==> src/rtl/mem_arb_pkg.sv <==
// Shared types and default sizing for the memory round-robin scheduler and
// the memory subsystem it feeds.
package mem_arb_pkg;

    typedef enum logic [1:0] {
        IDLE  = 2'b00,
        ISSUE = 2'b01,
        WAIT  = 2'b10,
        RESP  = 2'b11
    } sched_state_t;

    typedef enum logic [1:0] {
        I = 2'b00,
        M = 2'b01,
        S = 2'b10
    } coherency_t;

    localparam int unsigned DefNumReq     = 4;
    localparam int unsigned DefDataSize   = 2;
    localparam int unsigned DefAddrW      = 14;
    localparam int unsigned DefTimeoutCyc = 16;

endpackage

==> src/rtl/rr_pick.sv <==
// Combinational round-robin picker: first set request bit at or after ptr,
// wrapping, found by rotating a doubled copy of the request vector.
module rr_pick #(
    parameter int unsigned NUM_REQ = 4
) (
    input  logic [NUM_REQ-1:0]         req,
    input  logic [$clog2(NUM_REQ)-1:0] ptr,
    output logic [NUM_REQ-1:0]         winner,
    output logic [$clog2(NUM_REQ)-1:0] win_idx,
    output logic                       any_req
);

    localparam int unsigned IdxW = $clog2(NUM_REQ);

    logic [2*NUM_REQ-1:0] dbl;
    logic [2*NUM_REQ-1:0] rot;
    logic                 found;
    int unsigned          idx;

    always_comb begin
        dbl     = {req, req};
        rot     = dbl >> ptr;
        found   = 1'b0;
        idx     = 0;
        win_idx = '0;
        any_req = |req;
        for (int unsigned i = 0; i < NUM_REQ; i++) begin
            if (!found && rot[i]) begin
                found = 1'b1;
                idx   = int'(ptr) + i;
                if (idx >= NUM_REQ) begin
                    idx = idx - NUM_REQ;
                end
                win_idx = IdxW'(idx);
            end
        end
        winner = any_req ? (NUM_REQ'(1) << win_idx) : '0;
    end

endmodule

==> src/rtl/mem_rr_scheduler.sv <==
// Round-robin scheduler sharing one memory port among NUM_REQ requesters:
// latch a request, issue a one-cycle command, await ack or timeout, respond.
module mem_rr_scheduler
    import mem_arb_pkg::*;
#(
    parameter int unsigned NUM_REQ     = DefNumReq,
    parameter int unsigned DATA_SIZE   = DefDataSize,
    parameter int unsigned ADDR_W      = DefAddrW,
    parameter int unsigned TIMEOUT_CYC = DefTimeoutCyc
) (
    input  logic                          clk,
    input  logic                          reset_n,
    input  logic [NUM_REQ-1:0]            req,
    input  logic [NUM_REQ-1:0]            we,
    input  logic [NUM_REQ*ADDR_W-1:0]     addr,
    input  logic [NUM_REQ*DATA_SIZE*8-1:0] wdata,
    output logic [NUM_REQ-1:0]            resp,
    output logic [DATA_SIZE*8-1:0]        rdata,
    output logic                          err,
    output logic [NUM_REQ-1:0]            grant,
    output logic                          busy,
    output logic                          mem_req,
    output logic                          mem_we,
    output logic [ADDR_W-1:0]             mem_addr,
    output logic [DATA_SIZE*8-1:0]        mem_wdata,
    input  logic                          mem_ack,
    input  logic [DATA_SIZE*8-1:0]        mem_rdata
);

    localparam int unsigned DW   = DATA_SIZE * 8;
    localparam int unsigned IdxW = $clog2(NUM_REQ);
    localparam int unsigned CntW = $clog2(TIMEOUT_CYC);

    sched_state_t    state_q, state_d;
    logic [IdxW-1:0] ptr_q, ptr_d;
    logic [IdxW-1:0] gidx_q, gidx_d;
    logic            we_q, we_d;
    logic [ADDR_W-1:0] addr_q, addr_d;
    logic [DW-1:0]   wdata_q, wdata_d;
    logic [CntW-1:0] cnt_q, cnt_d;
    logic [DW-1:0]   rdata_q, rdata_d;
    logic            err_q, err_d;

    logic [NUM_REQ-1:0] pick_onehot;
    logic [IdxW-1:0]    pick_idx;
    logic               pick_any;
    logic [NUM_REQ-1:0] gnt_onehot;

    rr_pick #(
        .NUM_REQ (NUM_REQ)
    ) u_rr_pick (
        .req     (req),
        .ptr     (ptr_q),
        .winner  (pick_onehot),
        .win_idx (pick_idx),
        .any_req (pick_any)
    );

    always_comb begin
        state_d = state_q;
        ptr_d   = ptr_q;
        gidx_d  = gidx_q;
        we_d    = we_q;
        addr_d  = addr_q;
        wdata_d = wdata_q;
        cnt_d   = cnt_q;
        rdata_d = rdata_q;
        err_d   = err_q;

        case (state_q)
            IDLE: begin
                if (pick_any) begin
                    gidx_d  = pick_idx;
                    we_d    = we[pick_idx];
                    addr_d  = addr[pick_idx*ADDR_W +: ADDR_W];
                    wdata_d = wdata[pick_idx*DW +: DW];
                    rdata_d = '0;
                    err_d   = 1'b0;
                    state_d = ISSUE;
                end
            end
            ISSUE: begin
                cnt_d   = '0;
                state_d = WAIT;
            end
            WAIT: begin
                // An ack landing in the timeout cycle still completes cleanly.
                if (mem_ack) begin
                    rdata_d = we_q ? '0 : mem_rdata;
                    err_d   = 1'b0;
                    state_d = RESP;
                end else if (cnt_q == CntW'(TIMEOUT_CYC - 1)) begin
                    rdata_d = '0;
                    err_d   = 1'b1;
                    state_d = RESP;
                end else begin
                    cnt_d = cnt_q + 1'b1;
                end
            end
            RESP: begin
                ptr_d   = (gidx_q == IdxW'(NUM_REQ - 1)) ? '0 : gidx_q + 1'b1;
                state_d = IDLE;
            end
            default: begin
                state_d = IDLE;
            end
        endcase
    end

    always_ff @(posedge clk or negedge reset_n) begin
        if (!reset_n) begin
            state_q <= IDLE;
            ptr_q   <= '0;
            gidx_q  <= '0;
            we_q    <= 1'b0;
            addr_q  <= '0;
            wdata_q <= '0;
            cnt_q   <= '0;
            rdata_q <= '0;
            err_q   <= 1'b0;
        end else begin
            state_q <= state_d;
            ptr_q   <= ptr_d;
            gidx_q  <= gidx_d;
            we_q    <= we_d;
            addr_q  <= addr_d;
            wdata_q <= wdata_d;
            cnt_q   <= cnt_d;
            rdata_q <= rdata_d;
            err_q   <= err_d;
        end
    end

    // Outputs decode straight from state so an async reset clears them at once.
    always_comb begin
        busy       = (state_q != IDLE);
        gnt_onehot = NUM_REQ'(1) << gidx_q;
        grant      = busy ? gnt_onehot : '0;
        mem_req    = (state_q == ISSUE);
        mem_we     = busy & we_q;
        mem_addr   = busy ? addr_q : '0;
        mem_wdata  = busy ? wdata_q : '0;
        resp       = (state_q == RESP) ? gnt_onehot : '0;
        rdata      = (state_q == RESP) ? rdata_q : '0;
        err        = (state_q == RESP) & err_q;
    end

endmodule
==> config.mk <==
export PLATFORM = asap7
export DESIGN_NAME = mem_rr_scheduler
export DESIGN_NICKNAME = d
export VERILOG_FILES = /design/src/rtl/mem_arb_pkg.sv /design/src/rtl/rr_pick.sv /design/src/rtl/mem_rr_scheduler.sv
export SDC_FILE = /design/constraint.sdc
export NUM_CORES = 1
export LEC_CHECK = 0
export ABC_AREA = 1
export BUFFER_PORTS_ARGS = -buffer_cell BUFx2_ASAP7_75t_R
export CAP_MARGIN = 30
export CORE_MARGIN = 0.75
export CORE_UTILIZATION = 50
export CORNER = BC
export CTS_CLUSTER_DIAMETER = 20
export CTS_CLUSTER_SIZE = 8
export DETAILED_ROUTE_END_ITERATION = 7
export MAX_ROUTING_LAYER = M5
export PLACE_DENSITY_LB_ADDON = 0.15
export SETUP_SLACK_MARGIN = 15.0
export SLEW_MARGIN = 30
export SYNTH_ARGS = -nofsm -noshare
export SYNTH_HDL_FRONTEND = slang
export SYNTH_SLANG_ARGS = --single-unit
export TNS_END_PERCENT = 5
==> constraint.sdc <==
# times in ps, capacitances in fF
create_clock -name clk -period 450 [get_ports clk]
set_input_delay 67.5 -clock clk [delete_from_list [all_inputs] [get_ports clk]]
set_output_delay 67.5 -clock clk [all_outputs]
set_load 2 [all_outputs]
* After elaboration in Yosys (flattened, before gate mapping) *
Index checks and enable logic that the tools add are counted.

cells by class
  add/subtract/negate cells = 9
  $mul = 1
  magnitude comparators = 5
  equal/unequal tests = 9
  shift-type cells = 4
  muxes and demuxes = 35
  bitwise gates (word level) = 2
  reductions and logical operators = 15

operators by type and width
  operator               count
  $mux W16               6
  $shiftx A64 B7 Y16     1
  $shiftx A56 B7 Y14     1
  $pmux W16 S2           1
  $mux W2                12
  $mux W4                4
  $mux W14               1
  $ge A3 B3 Y1 const B   3
  $pmux W2 S4            1
  $pmux W4 S2            1
  $shr A8 B2 Y4          1
  $sub A2 B1 Y2 const B  4
  $mux W1                7
  $add A2 B2 Y3 const B  2
  $eq A2 B2 Y1 const B   3
  $ne A2 B2 Y1 const B   3
  $reduce_and A3 Y1      2
  $reduce_bool A2 Y1     3
  $mul A2 B3 Y5 const B  1
  $add A4 B1 Y4 const B  1
  $eq A4 B4 Y1 const B   1
  $reduce_and A2 Y1      2
  $reduce_or A4 Y1       1
  $shl A1 B2 Y4 const A  1
  12 further kinds       17

word-level totals
  flip-flop bits (word level) = 58
  input bits = 147
  output and inout port bits = 58
  logic and storage cells = 89

* Depth between registers and ports, before layout *
Gate-level depths: netlist (run 1).

  depth after elaboration = 13
  mapped depth = 13
  mapped depth without buffers = 11

* By module *
A second synthesis (run 1) with hierarchy kept.

unflattened totals
  cell total of the unflattened synthesis = 589
  area, all modules = 73.017 um2

by module, submodules not included
  module            instances  cells an instance  area an instance (um2)  seq. area each (um2)
  mem_rr_scheduler  1          523                65.872                  21.987
  rr_pick           1          66                 7.144                   0.000

* Worst setup path before layout (run 1) *
Ideal clock, no wire load.

  path type = input port to flip-flop
  start point = in req[2]
  end point = reg addr_q[0]
  library setup time = 15.0 ps
  data arrival time = 223.2 ps
  data required time = 435.0 ps
  slack = 211.8 ps
  stages = 11
  buffers on the path = 1
  path through = INVx1 > NAND2x1 > NAND2x1 > NAND2x1 > NOR2x1 > AND3x1 > NOR3x1 > INVx2 > BUFx3 > OAI21x1 > AOI21x1

between the ends
  cells in the longest elaborated chain, start to end = 13
  elaborated cells between the ends (all ways) = 18
  those cells by class = mul (1); shift (2); mux (7); reduce/logical (8)

ends and longest elaborated chain
  what                  RTL line                 text
  from (decl)           mem_rr_scheduler.sv:13   input logic [NUM_REQ-1:0] req,
  $shr A8 B2 Y4         rr_pick.sv:22            rot = dbl >> ptr;
  $mux W1               rr_pick.sv:28            if (!found && rot[i]) begin
  $logic_not A1 Y1      rr_pick.sv:28
  $logic_and A1 B1 Y1   rr_pick.sv:28
  $mux W1               rr_pick.sv:28
  $logic_not A1 Y1      rr_pick.sv:28
  $logic_and A1 B1 Y1   rr_pick.sv:28
  $mux W1               rr_pick.sv:28
  $logic_not A1 Y1      rr_pick.sv:28
  $logic_and A1 B1 Y1   rr_pick.sv:28
  $mux W2               rr_pick.sv:28
  $mul A2 B3 Y5         mem_rr_scheduler.sv:75   addr_d = addr[pick_idx*ADDR_W +: ADDR_W];
  $shiftx A56 B7 Y14    mem_rr_scheduler.sv:75
  to (signal assigned)  mem_rr_scheduler.sv:126  addr_q <= addr_d;
  to (decl)             mem_rr_scheduler.sv:38   logic [ADDR_W-1:0] addr_q, addr_d;

Parallel ways exist; a longest one is shown, timed or not.
A chain may end at the register's enable or synchronous reset.

* Final worst setup path (run 1) *
  start point = reg ptr_q[0]
  end point = reg we_q

between the ends
  cells in the longest elaborated chain, start to end = 13
  elaborated cells between the ends (all ways) = 31
  those cells by class = add/sub (7); order compare (4); shift (1); mux (13); reduce/logical (6)

ends and longest elaborated chain
  what                                                                    RTL line                 text
  from (decl)                                                             mem_rr_scheduler.sv:35   logic [IdxW-1:0] ptr_q, ptr_d;
  from (signal assigned)                                                  mem_rr_scheduler.sv:123  ptr_q <= ptr_d;
  parallel branches: the longest is 10 deep, another holds $add A2 B1 Y3  n/a
  $mux W2 (*)                                                             rr_pick.sv:28
  $bmux W1 S2 (*)                                                         mem_rr_scheduler.sv:74   we_d = we[pick_idx];
  $mux W1 (not written as such) (*)                                       mem_rr_scheduler.sv:74
  to (signal assigned)                                                    mem_rr_scheduler.sv:125  we_q <= we_d;
  to (decl)                                                               mem_rr_scheduler.sv:37   logic we_q, we_d;

Mark *: on every way between the ends. The select of a mux whose other input is x is not followed.

==> out/qor.yml, run 1 <==
power_and_ir_drop:
  power.switching_fraction_pct: 51.9
  power_frac_clock_pct: 8.4
  power.density_cell_area_nw_per_um2: 23600
  cellLeakagePower_nw: 50.4
  max-vdd-ir-drop_v: 0.00696
  netSwitchingPower_mw: 1.13
  power.combinational.fraction_pct: 73.4
  power.share.sequential_pct: 18.2
  cell_internal_pwr_mw: 1.05
critical_path:
  rr_startpoint: "ptr_q[0]$_DFFE_PN0P_"
  critical_path.max_stage_delay_ps: 91
  worst_ep_required_time_ps: 489
  worst-endpoint-arrival_ps: 412
  worst-r2r-setup-slack_ps: 77
  r2r-end: "we_q$_DFFE_PN0P_"
  crit_cells: 11
  worst_path_max_delay_cell: "DFFASRHQNx1"
  worst_r2r_path_depth: 11
  path_class: "flip-flop to flip-flop"
  crit_fanout: 31
  critical_path.startpoint: "ptr_q[0]$_DFFE_PN0P_"
  end_kind: "flip-flop"
  cp_cell_sequence: "INVx3 > NAND2x1 > AOI21x1 > NOR2x1 > NAND2x1 > NAND2x2 > INVx4 > OAI21x1 > NAND2x1 > AOI21x1 > AOI21x1"
  cp_num_buf_inv: 2
  cp_top_family: "simple AND/OR/NAND/NOR gates"
  timing.critical_path.from_type: "flip-flop"
timing:
  post-route-period-util_pct: 82.8
  slew_headroom_pct: 35.7
  slew_at_the_pin_closest_to_its_max_slew_limit_ps: 206
  final_critical_path_setup_slack_ps: 77.5
  rsz0062_at_grt: "false"
  drv_slew: 0
  tmin_final_ps: 373
  final-setup-viol-count: 0
  fmax_mhz: 2680
  finalHoldViolCount: 0
  final.setup_skew_ps: 3.07
  fin_setup_tns_ps: 0
logic_synthesis:
  yosys.area_share.adder_pct: 0
  synth_warnings: 1
  post_synth_and_or_nand_nor_area_fraction_pct: 36.5
  synth_compound_gate_area_share_pct: 25.8
  post_synth_instance_area_um2: 73.3
  yosys.area.top_type: "DFFASRHQNx1"
  synth_top_area_share_pct: 30.0
  synth.distinct_cells: 26
  synth_comb_area_leader: "simple AND/OR/NAND/NOR gates"
  post_synth_xor_area_fraction_pct: 0.219
  synth_area_per_cell_um2: 0.126
  synth_area_leaders: "DFFASRHQNx1 (30%), AOI21x1 (11%), OAI21x1 (11%), AND2x2 (10%), NAND2x1 (6.8%)"
  synth.yosys.seq_area_share_pct: 30.0
  postSynthRegisterBits: 58
  synth_cells: 584
placement:
  place_inst: 894
  io_buffer_count: 204
  gp_routability_congestion: 0.627
  pre_cts_ws_ps: 85.3
  place.detailed.hpwl_mm: 1.31
floorplanning:
  die_area_um2: 185
  initial_core_util_pct: 51.0
  die_span_in_y_um: 13.6
  fp.dieW_um: 13.6
  placeableCoreArea_um2: 144
  fp-row-count: 44
  ios: 205
layout:
  post_route_cells_drive_above_1_share_pct: 39.4
  multi_input_comb_area_um2: 45.8
  mostFrequentLayoutCells: "BUFx2 (205), AND2x2 (85), AOI21x1 (69), OAI21x1 (68)"
  layout_commonest_cell: "BUFx2"
  ff_latch_area_um2: 22.0
  post_layout_cell_count: 910
  final_nets: 964
  layout-area-overhead-vs-synth_pct: 25.9
  diodes: 0
  fillerInstances: 807
worst_hold_path:
  hp-class: "input pin to flip-flop"
  hold-path-endpoint: "rdata_q[1]$_DFFE_PN0P_"
  hold_start: "mem_rdata[1]"
  worstHoldPathCells: 2
routing:
  wl_mm: 1.69
  drt_pre_antenna_iters: 3
  route.detailed.vias_per_inst: 6.58
  post-route-drc-count: 0
  dr_total_vias: 5991
  avgRoutedWirePerCell_um: 1.85
  detailedRoute.firstIterationViolations: 68
  antenna_violating_nets_post_route: 0
clocking:
  clk_pin_slew_ps: 16
  clockRootBuffer: "BUFx4"
  cts_hold_buffers: 0
  cts.repair.resized: 0
  cts_num_sinks: 58
  maximum_clock_insertion_buffer_count: 2
  clk_latency_ps: 46
  cts_setup_buffers: 0
  cts_max_level: 3
  cts_tree: "done"
  cts-buffers-inserted: 9
status:
  status: "completed"
grt:
  grt_pass1_vias: 5810
  track_usage_pct: 15.1
  grt_start_max_net_pins: 59
  grt_pass1_wl_mm: 2.74
  grt_overflow: 0
flow_run:
  maxCapViolations: 0
Yosys cell counts:
cell,instances
NAND2x1,57
NOR3x1,2
BUFx6f,2
OR2x2,1
AND3x1,41
AOI21x1,69
XNOR2x2,1
BUFx4,1
INVx3,1
AO221x1,1
NOR2x1,55
TIEHIx1,1
AO32x1,17
AND2x2,85
DFFASRHQNx1,58
NAND3x1,31
OR4x1,1
INVx1,35
OA21x2,3
BUFx2,31
INVx2,2
BUFx3,11
NAND2x2,3
INVx4,1
OAI21x1,68
AO21x1,6
registers in the layout, summed over array words and instances (netlist names):
signal,count
gidx_q,2
state_q,2
we_q,1
addr_q,14
err_q,1
ptr_q,2
wdata_q,16
cnt_q,4
rdata_q,16
stage by stage:
step | hold WS [ps] | power [mW] | util (%) | area (um^2)
2_1_floorplan | 40.8 | 1.78 | - | 75.8
3_3_place_gp | 41.8 | 1.99 | 62.8 | 90.3
3_5_place_dp | 42.4 | 2.00 | 62.8 | 90.3
4_1_cts | 34.7 | 2.18 | 64.2 | 92.3
5_1_grt | 33.3 | 2.27 | 64.2 | 92.3
6_report | 35.8 | 2.18 | 64.2 | 92.3
power groups by stage:
stage / Combinational, mW / Clock [mW] / Sequential (mW)
after global placement: 1.59 / 0 / 0.400
after detailed placement: 1.60 / 0 / 0.402
after global routing: 1.68 / 0.190 / 0.403
final: 1.60 / 0.183 / 0.397
after floorplan: 1.41 / 0 / 0.370
after CTS: 1.60 / 0.184 / 0.397
cell families (layout without fill, tap and decap cells):
kind of cell,Yosys count,count (layout)
AO/OA/AOI/OAI,164,164
other,1,58
XOR/XNOR,1,1
AND/OR/NAND/NOR,276,276
flip-flops,58,58
buffers and inverters,84,265
routing by layer:
metal / global-route usage [%] / wire length (um) / vias up / share of wire [%]
M5: 4.65 / 87 / 0 / 5.2
M7: - / 0 / - / 0
M3: 21.9 / 762 / 429 / 45
M1: - / - / 2354 / -
M4: 3.27 / 200 / 89 / 12
M2: 27.3 / 635 / 3119 / 38
M6: - / 0 / 0 / 0
final cells by class:
cell class	instances	area share, %
Multi-Input combinational cell	441	49.7
Sequential cell	58	23.8
Timing Repair Buffer	210	16.8
Tap cell	88	2.78
Tie cell	58	2.75
Clock buffer	14	2.02
Inverter	39	1.97
Clock inverter	2	0.190
worst max path at each step:
stage                              to
2_1_floorplan   addr_q[0]$_DFFE_PN0P_
3_3_place_gp   addr_q[12]$_DFFE_PN0P_
3_5_place_dp   addr_q[11]$_DFFE_PN0P_
4_1_cts              we_q$_DFFE_PN0P_
5_1_grt         addr_q[8]$_DFFE_PN0P_
6_report             we_q$_DFFE_PN0P_
(Power assumes the default switching activity.)
==> inputs of run 2 (changes only) <==
--- a/config.mk
+++ b/config.mk
@@ -9,7 +9,7 @@
 export BUFFER_PORTS_ARGS = -buffer_cell BUFx2_ASAP7_75t_R
 export CAP_MARGIN = 30
 export CORE_MARGIN = 0.75
-export CORE_UTILIZATION = 50
+export CORE_UTILIZATION = 47
 export CORNER = BC
 export CTS_CLUSTER_DIAMETER = 20
 export CTS_CLUSTER_SIZE = 8
==> constraint.sdc (replaced) <==
# times in ps, capacitances in fF
create_clock -name clk -period 320 [get_ports clk]
set_input_delay 48 -clock clk [delete_from_list [all_inputs] [get_ports clk]]
set_output_delay 48 -clock clk [all_outputs]
set_load 2 [all_outputs]
==> run 2 against run 1 <==
Clock skew shrank 0.11 ps. Highest routed layer unchanged. First-iteration DRC count up 120%. Critical endpoint unchanged. Clock power increased by 27%. Non-clock buffer count up 7. Routed wire length up 4.5%. Critical path type unchanged. Cell area grew 0.68%. Hold slack worse by 19 ps.
==> out/qor.yml, run 2 (same netlist as run 1, synthesis figures left out) <==
status:
  status: "completed"
routing:
  detailedRoute.firstIterationViolations: 151
  dr_total_vias: 6102
  routed-wl-m3_um: 859
  route.detailed.vias_per_inst: 6.63
  m4_wirelength_um: 173
  wl_mm: 1.76
  antenna_violating_nets_post_route: 0
  wl_m2_um: 640
  avgRoutedWirePerCell_um: 1.92
  post-route-drc-count: 0
  drt_pre_antenna_iters: 3
layout:
  final_nets: 971
  mostFrequentLayoutCells: "BUFx2 (205), AND2x2 (85), AOI21x1 (69), OAI21x1 (68)"
  multi_input_comb_area_um2: 45.8
  final_core_util_pct: 60.0
  ff_latch_area_um2: 22.0
  layout-area-overhead-vs-synth_pct: 26.8
  layout_commonest_cell: "BUFx2"
  registers_with_the_most_flip_flops: "rdata_q: 16 flops, wdata_q: 16 flops, addr_q: 14 flops"
  post_route_cells_drive_above_1_share_pct: 39.9
  diodes: 0
  fillerInstances: 880
clocking:
  cts_hold_buffers: 0
  maximum_clock_insertion_buffer_count: 2
  cts-buffers-inserted: 9
  cts_num_sinks: 58
  clockRootBuffer: "BUFx4"
  cts_setup_buffers: 0
  cts_max_level: 3
  clk_pin_slew_ps: 15
  cts.repair.resized: 0
  cts_tree: "done"
  clk_latency_ps: 45
critical_path:
  worst_r2r_path_depth: 12
  worst_ep_required_time_ps: 351
  end_kind: "flip-flop"
  crit_fanout: 31
  r2r-end: "we_q$_DFFE_PN0P_"
  timing.critical_path.from_type: "flip-flop"
  rr_startpoint: "ptr_q[0]$_DFFE_PN0P_"
  path_class: "flip-flop to flip-flop"
  worst-r2r-setup-slack_ps: 30
  worst-endpoint-arrival_ps: 322
placement:
  place.detailed.hpwl_mm: 1.36
  io_buffer_count: 204
  gp_routability_congestion: 0.604
grt:
  grt_pass1_wl_mm: 2.84
  grt_start_max_net_pins: 59
  track_usage_pct: 14.7
  grt_overflow: 0
  grt_pass1_vias: 6047
floorplanning:
  fp.dieW_um: 14.0
  initial_core_util_pct: 47.3
  placeableCoreArea_um2: 155
  ios: 205
  fp-row-count: 46
  die_area_um2: 196
  die_span_in_y_um: 14.0
timing:
  fmax_mhz: 3440
  fin_setup_tns_ps: 0
  slew_headroom_pct: 37.3
  final.setup_skew_ps: 2.96
  rsz0062_at_grt: "false"
  final-setup-viol-count: 0
  tmin_final_ps: 290
  finalHoldViolCount: 0
  slew_at_the_pin_closest_to_its_max_slew_limit_ps: 201
  post-route-period-util_pct: 90.8
  drv_slew: 0
power_and_ir_drop:
  cellLeakagePower_nw: 50.9
  max-vdd-ir-drop_v: 0.00962
  power.density_cell_area_nw_per_um2: 32800
worst_hold_path:
  worstHoldPathCells: 2
  hold_start: "mem_rdata[10]"
  hp-class: "input pin to flip-flop"
  hold-path-endpoint: "rdata_q[10]$_DFFE_PN0P_"
flow_run:
  maxCapViolations: 0
run 2: cell types whose count changed in the layout (fill, tap and decap cells not counted), sizes merged:
cell  delta
INV      -1
BUF      +7
run 2: final cells by class:
type                       instances  share of cell area, %
multi-input combinational        441                   49.3
sequential                        58                   23.7
timing repair buffer             217                   17.5
tap                               92                   2.89
tie                               58                   2.73
inverter                          39                   1.96
clock buffer                      14                   1.88
clock inverter                     1                 0.0784
run 2: per-stage QoR:
stage	cells	area, um^2	worst slack, ps	total power, mW	hold slack [ps]
2_1_floorplan	641	75.8	82.3	2.50	31.1
3_3_place_gp	905	91.1	44.2	2.80	42.4
3_5_place_dp	905	91.1	38.5	2.82	42.7
4_1_cts	920	92.9	35.4	3.06	14.9
5_1_grt	920	92.9	20.0	3.17	13.3
6_report	920	92.9	29.6	3.05	16.9
run 2: worst max-delay path, cell delays in order (launching register included):
cell	delay (ps)
DFFASRHQNx1	39
BUFx3	28
INVx3	19
NAND2x1	14
AOI21x1	12
NOR2x1	25
NAND2x1	20
NAND2x2	17
INVx4	34
OAI21x1	12
NAND2x1	14
AOI21x1	9
AOI21x1	11
run 2: worst max-delay path by stage:
stage	cells past startpoint	end	startpoint	slack, ps
after global placement	12	wdata_q[11]$_DFFE_PN0P_	ptr_q[0]$_DFFE_PN0P_	44
after CTS	4	mem_addr[1]	state_q[0]$_DFFE_PN0P_	35
after detailed placement	11	addr_q[13]$_DFFE_PN0P_	ptr_q[0]$_DFFE_PN0P_	38
after floorplan	12	addr_q[10]$_DFFE_PN0P_	ptr_q[0]$_DFFE_PN0P_	82
final	12	we_q$_DFFE_PN0P_	ptr_q[0]$_DFFE_PN0P_	30
after global routing	12	we_q$_DFFE_PN0P_	ptr_q[0]$_DFFE_PN0P_	20
run 2: layer usage:
layer  track usage, %  part of all wire (%)  vias to the layer above
M5               4.29                   5.1                        0
M3               22.9                    49                      411
M7                  -                     0                        -
M6                  -                     0                        0
M2               24.7                    36                     3220
M1                  -                     -                     2367
M4               3.26                   9.8                      104
run 2: power by group:
group | switching, mW | internal [mW]
clock | 0.0981 | 0.135
combinational | 1.40 | 0.866
sequential | 0.104 | 0.441
total | 1.60 | 1.44
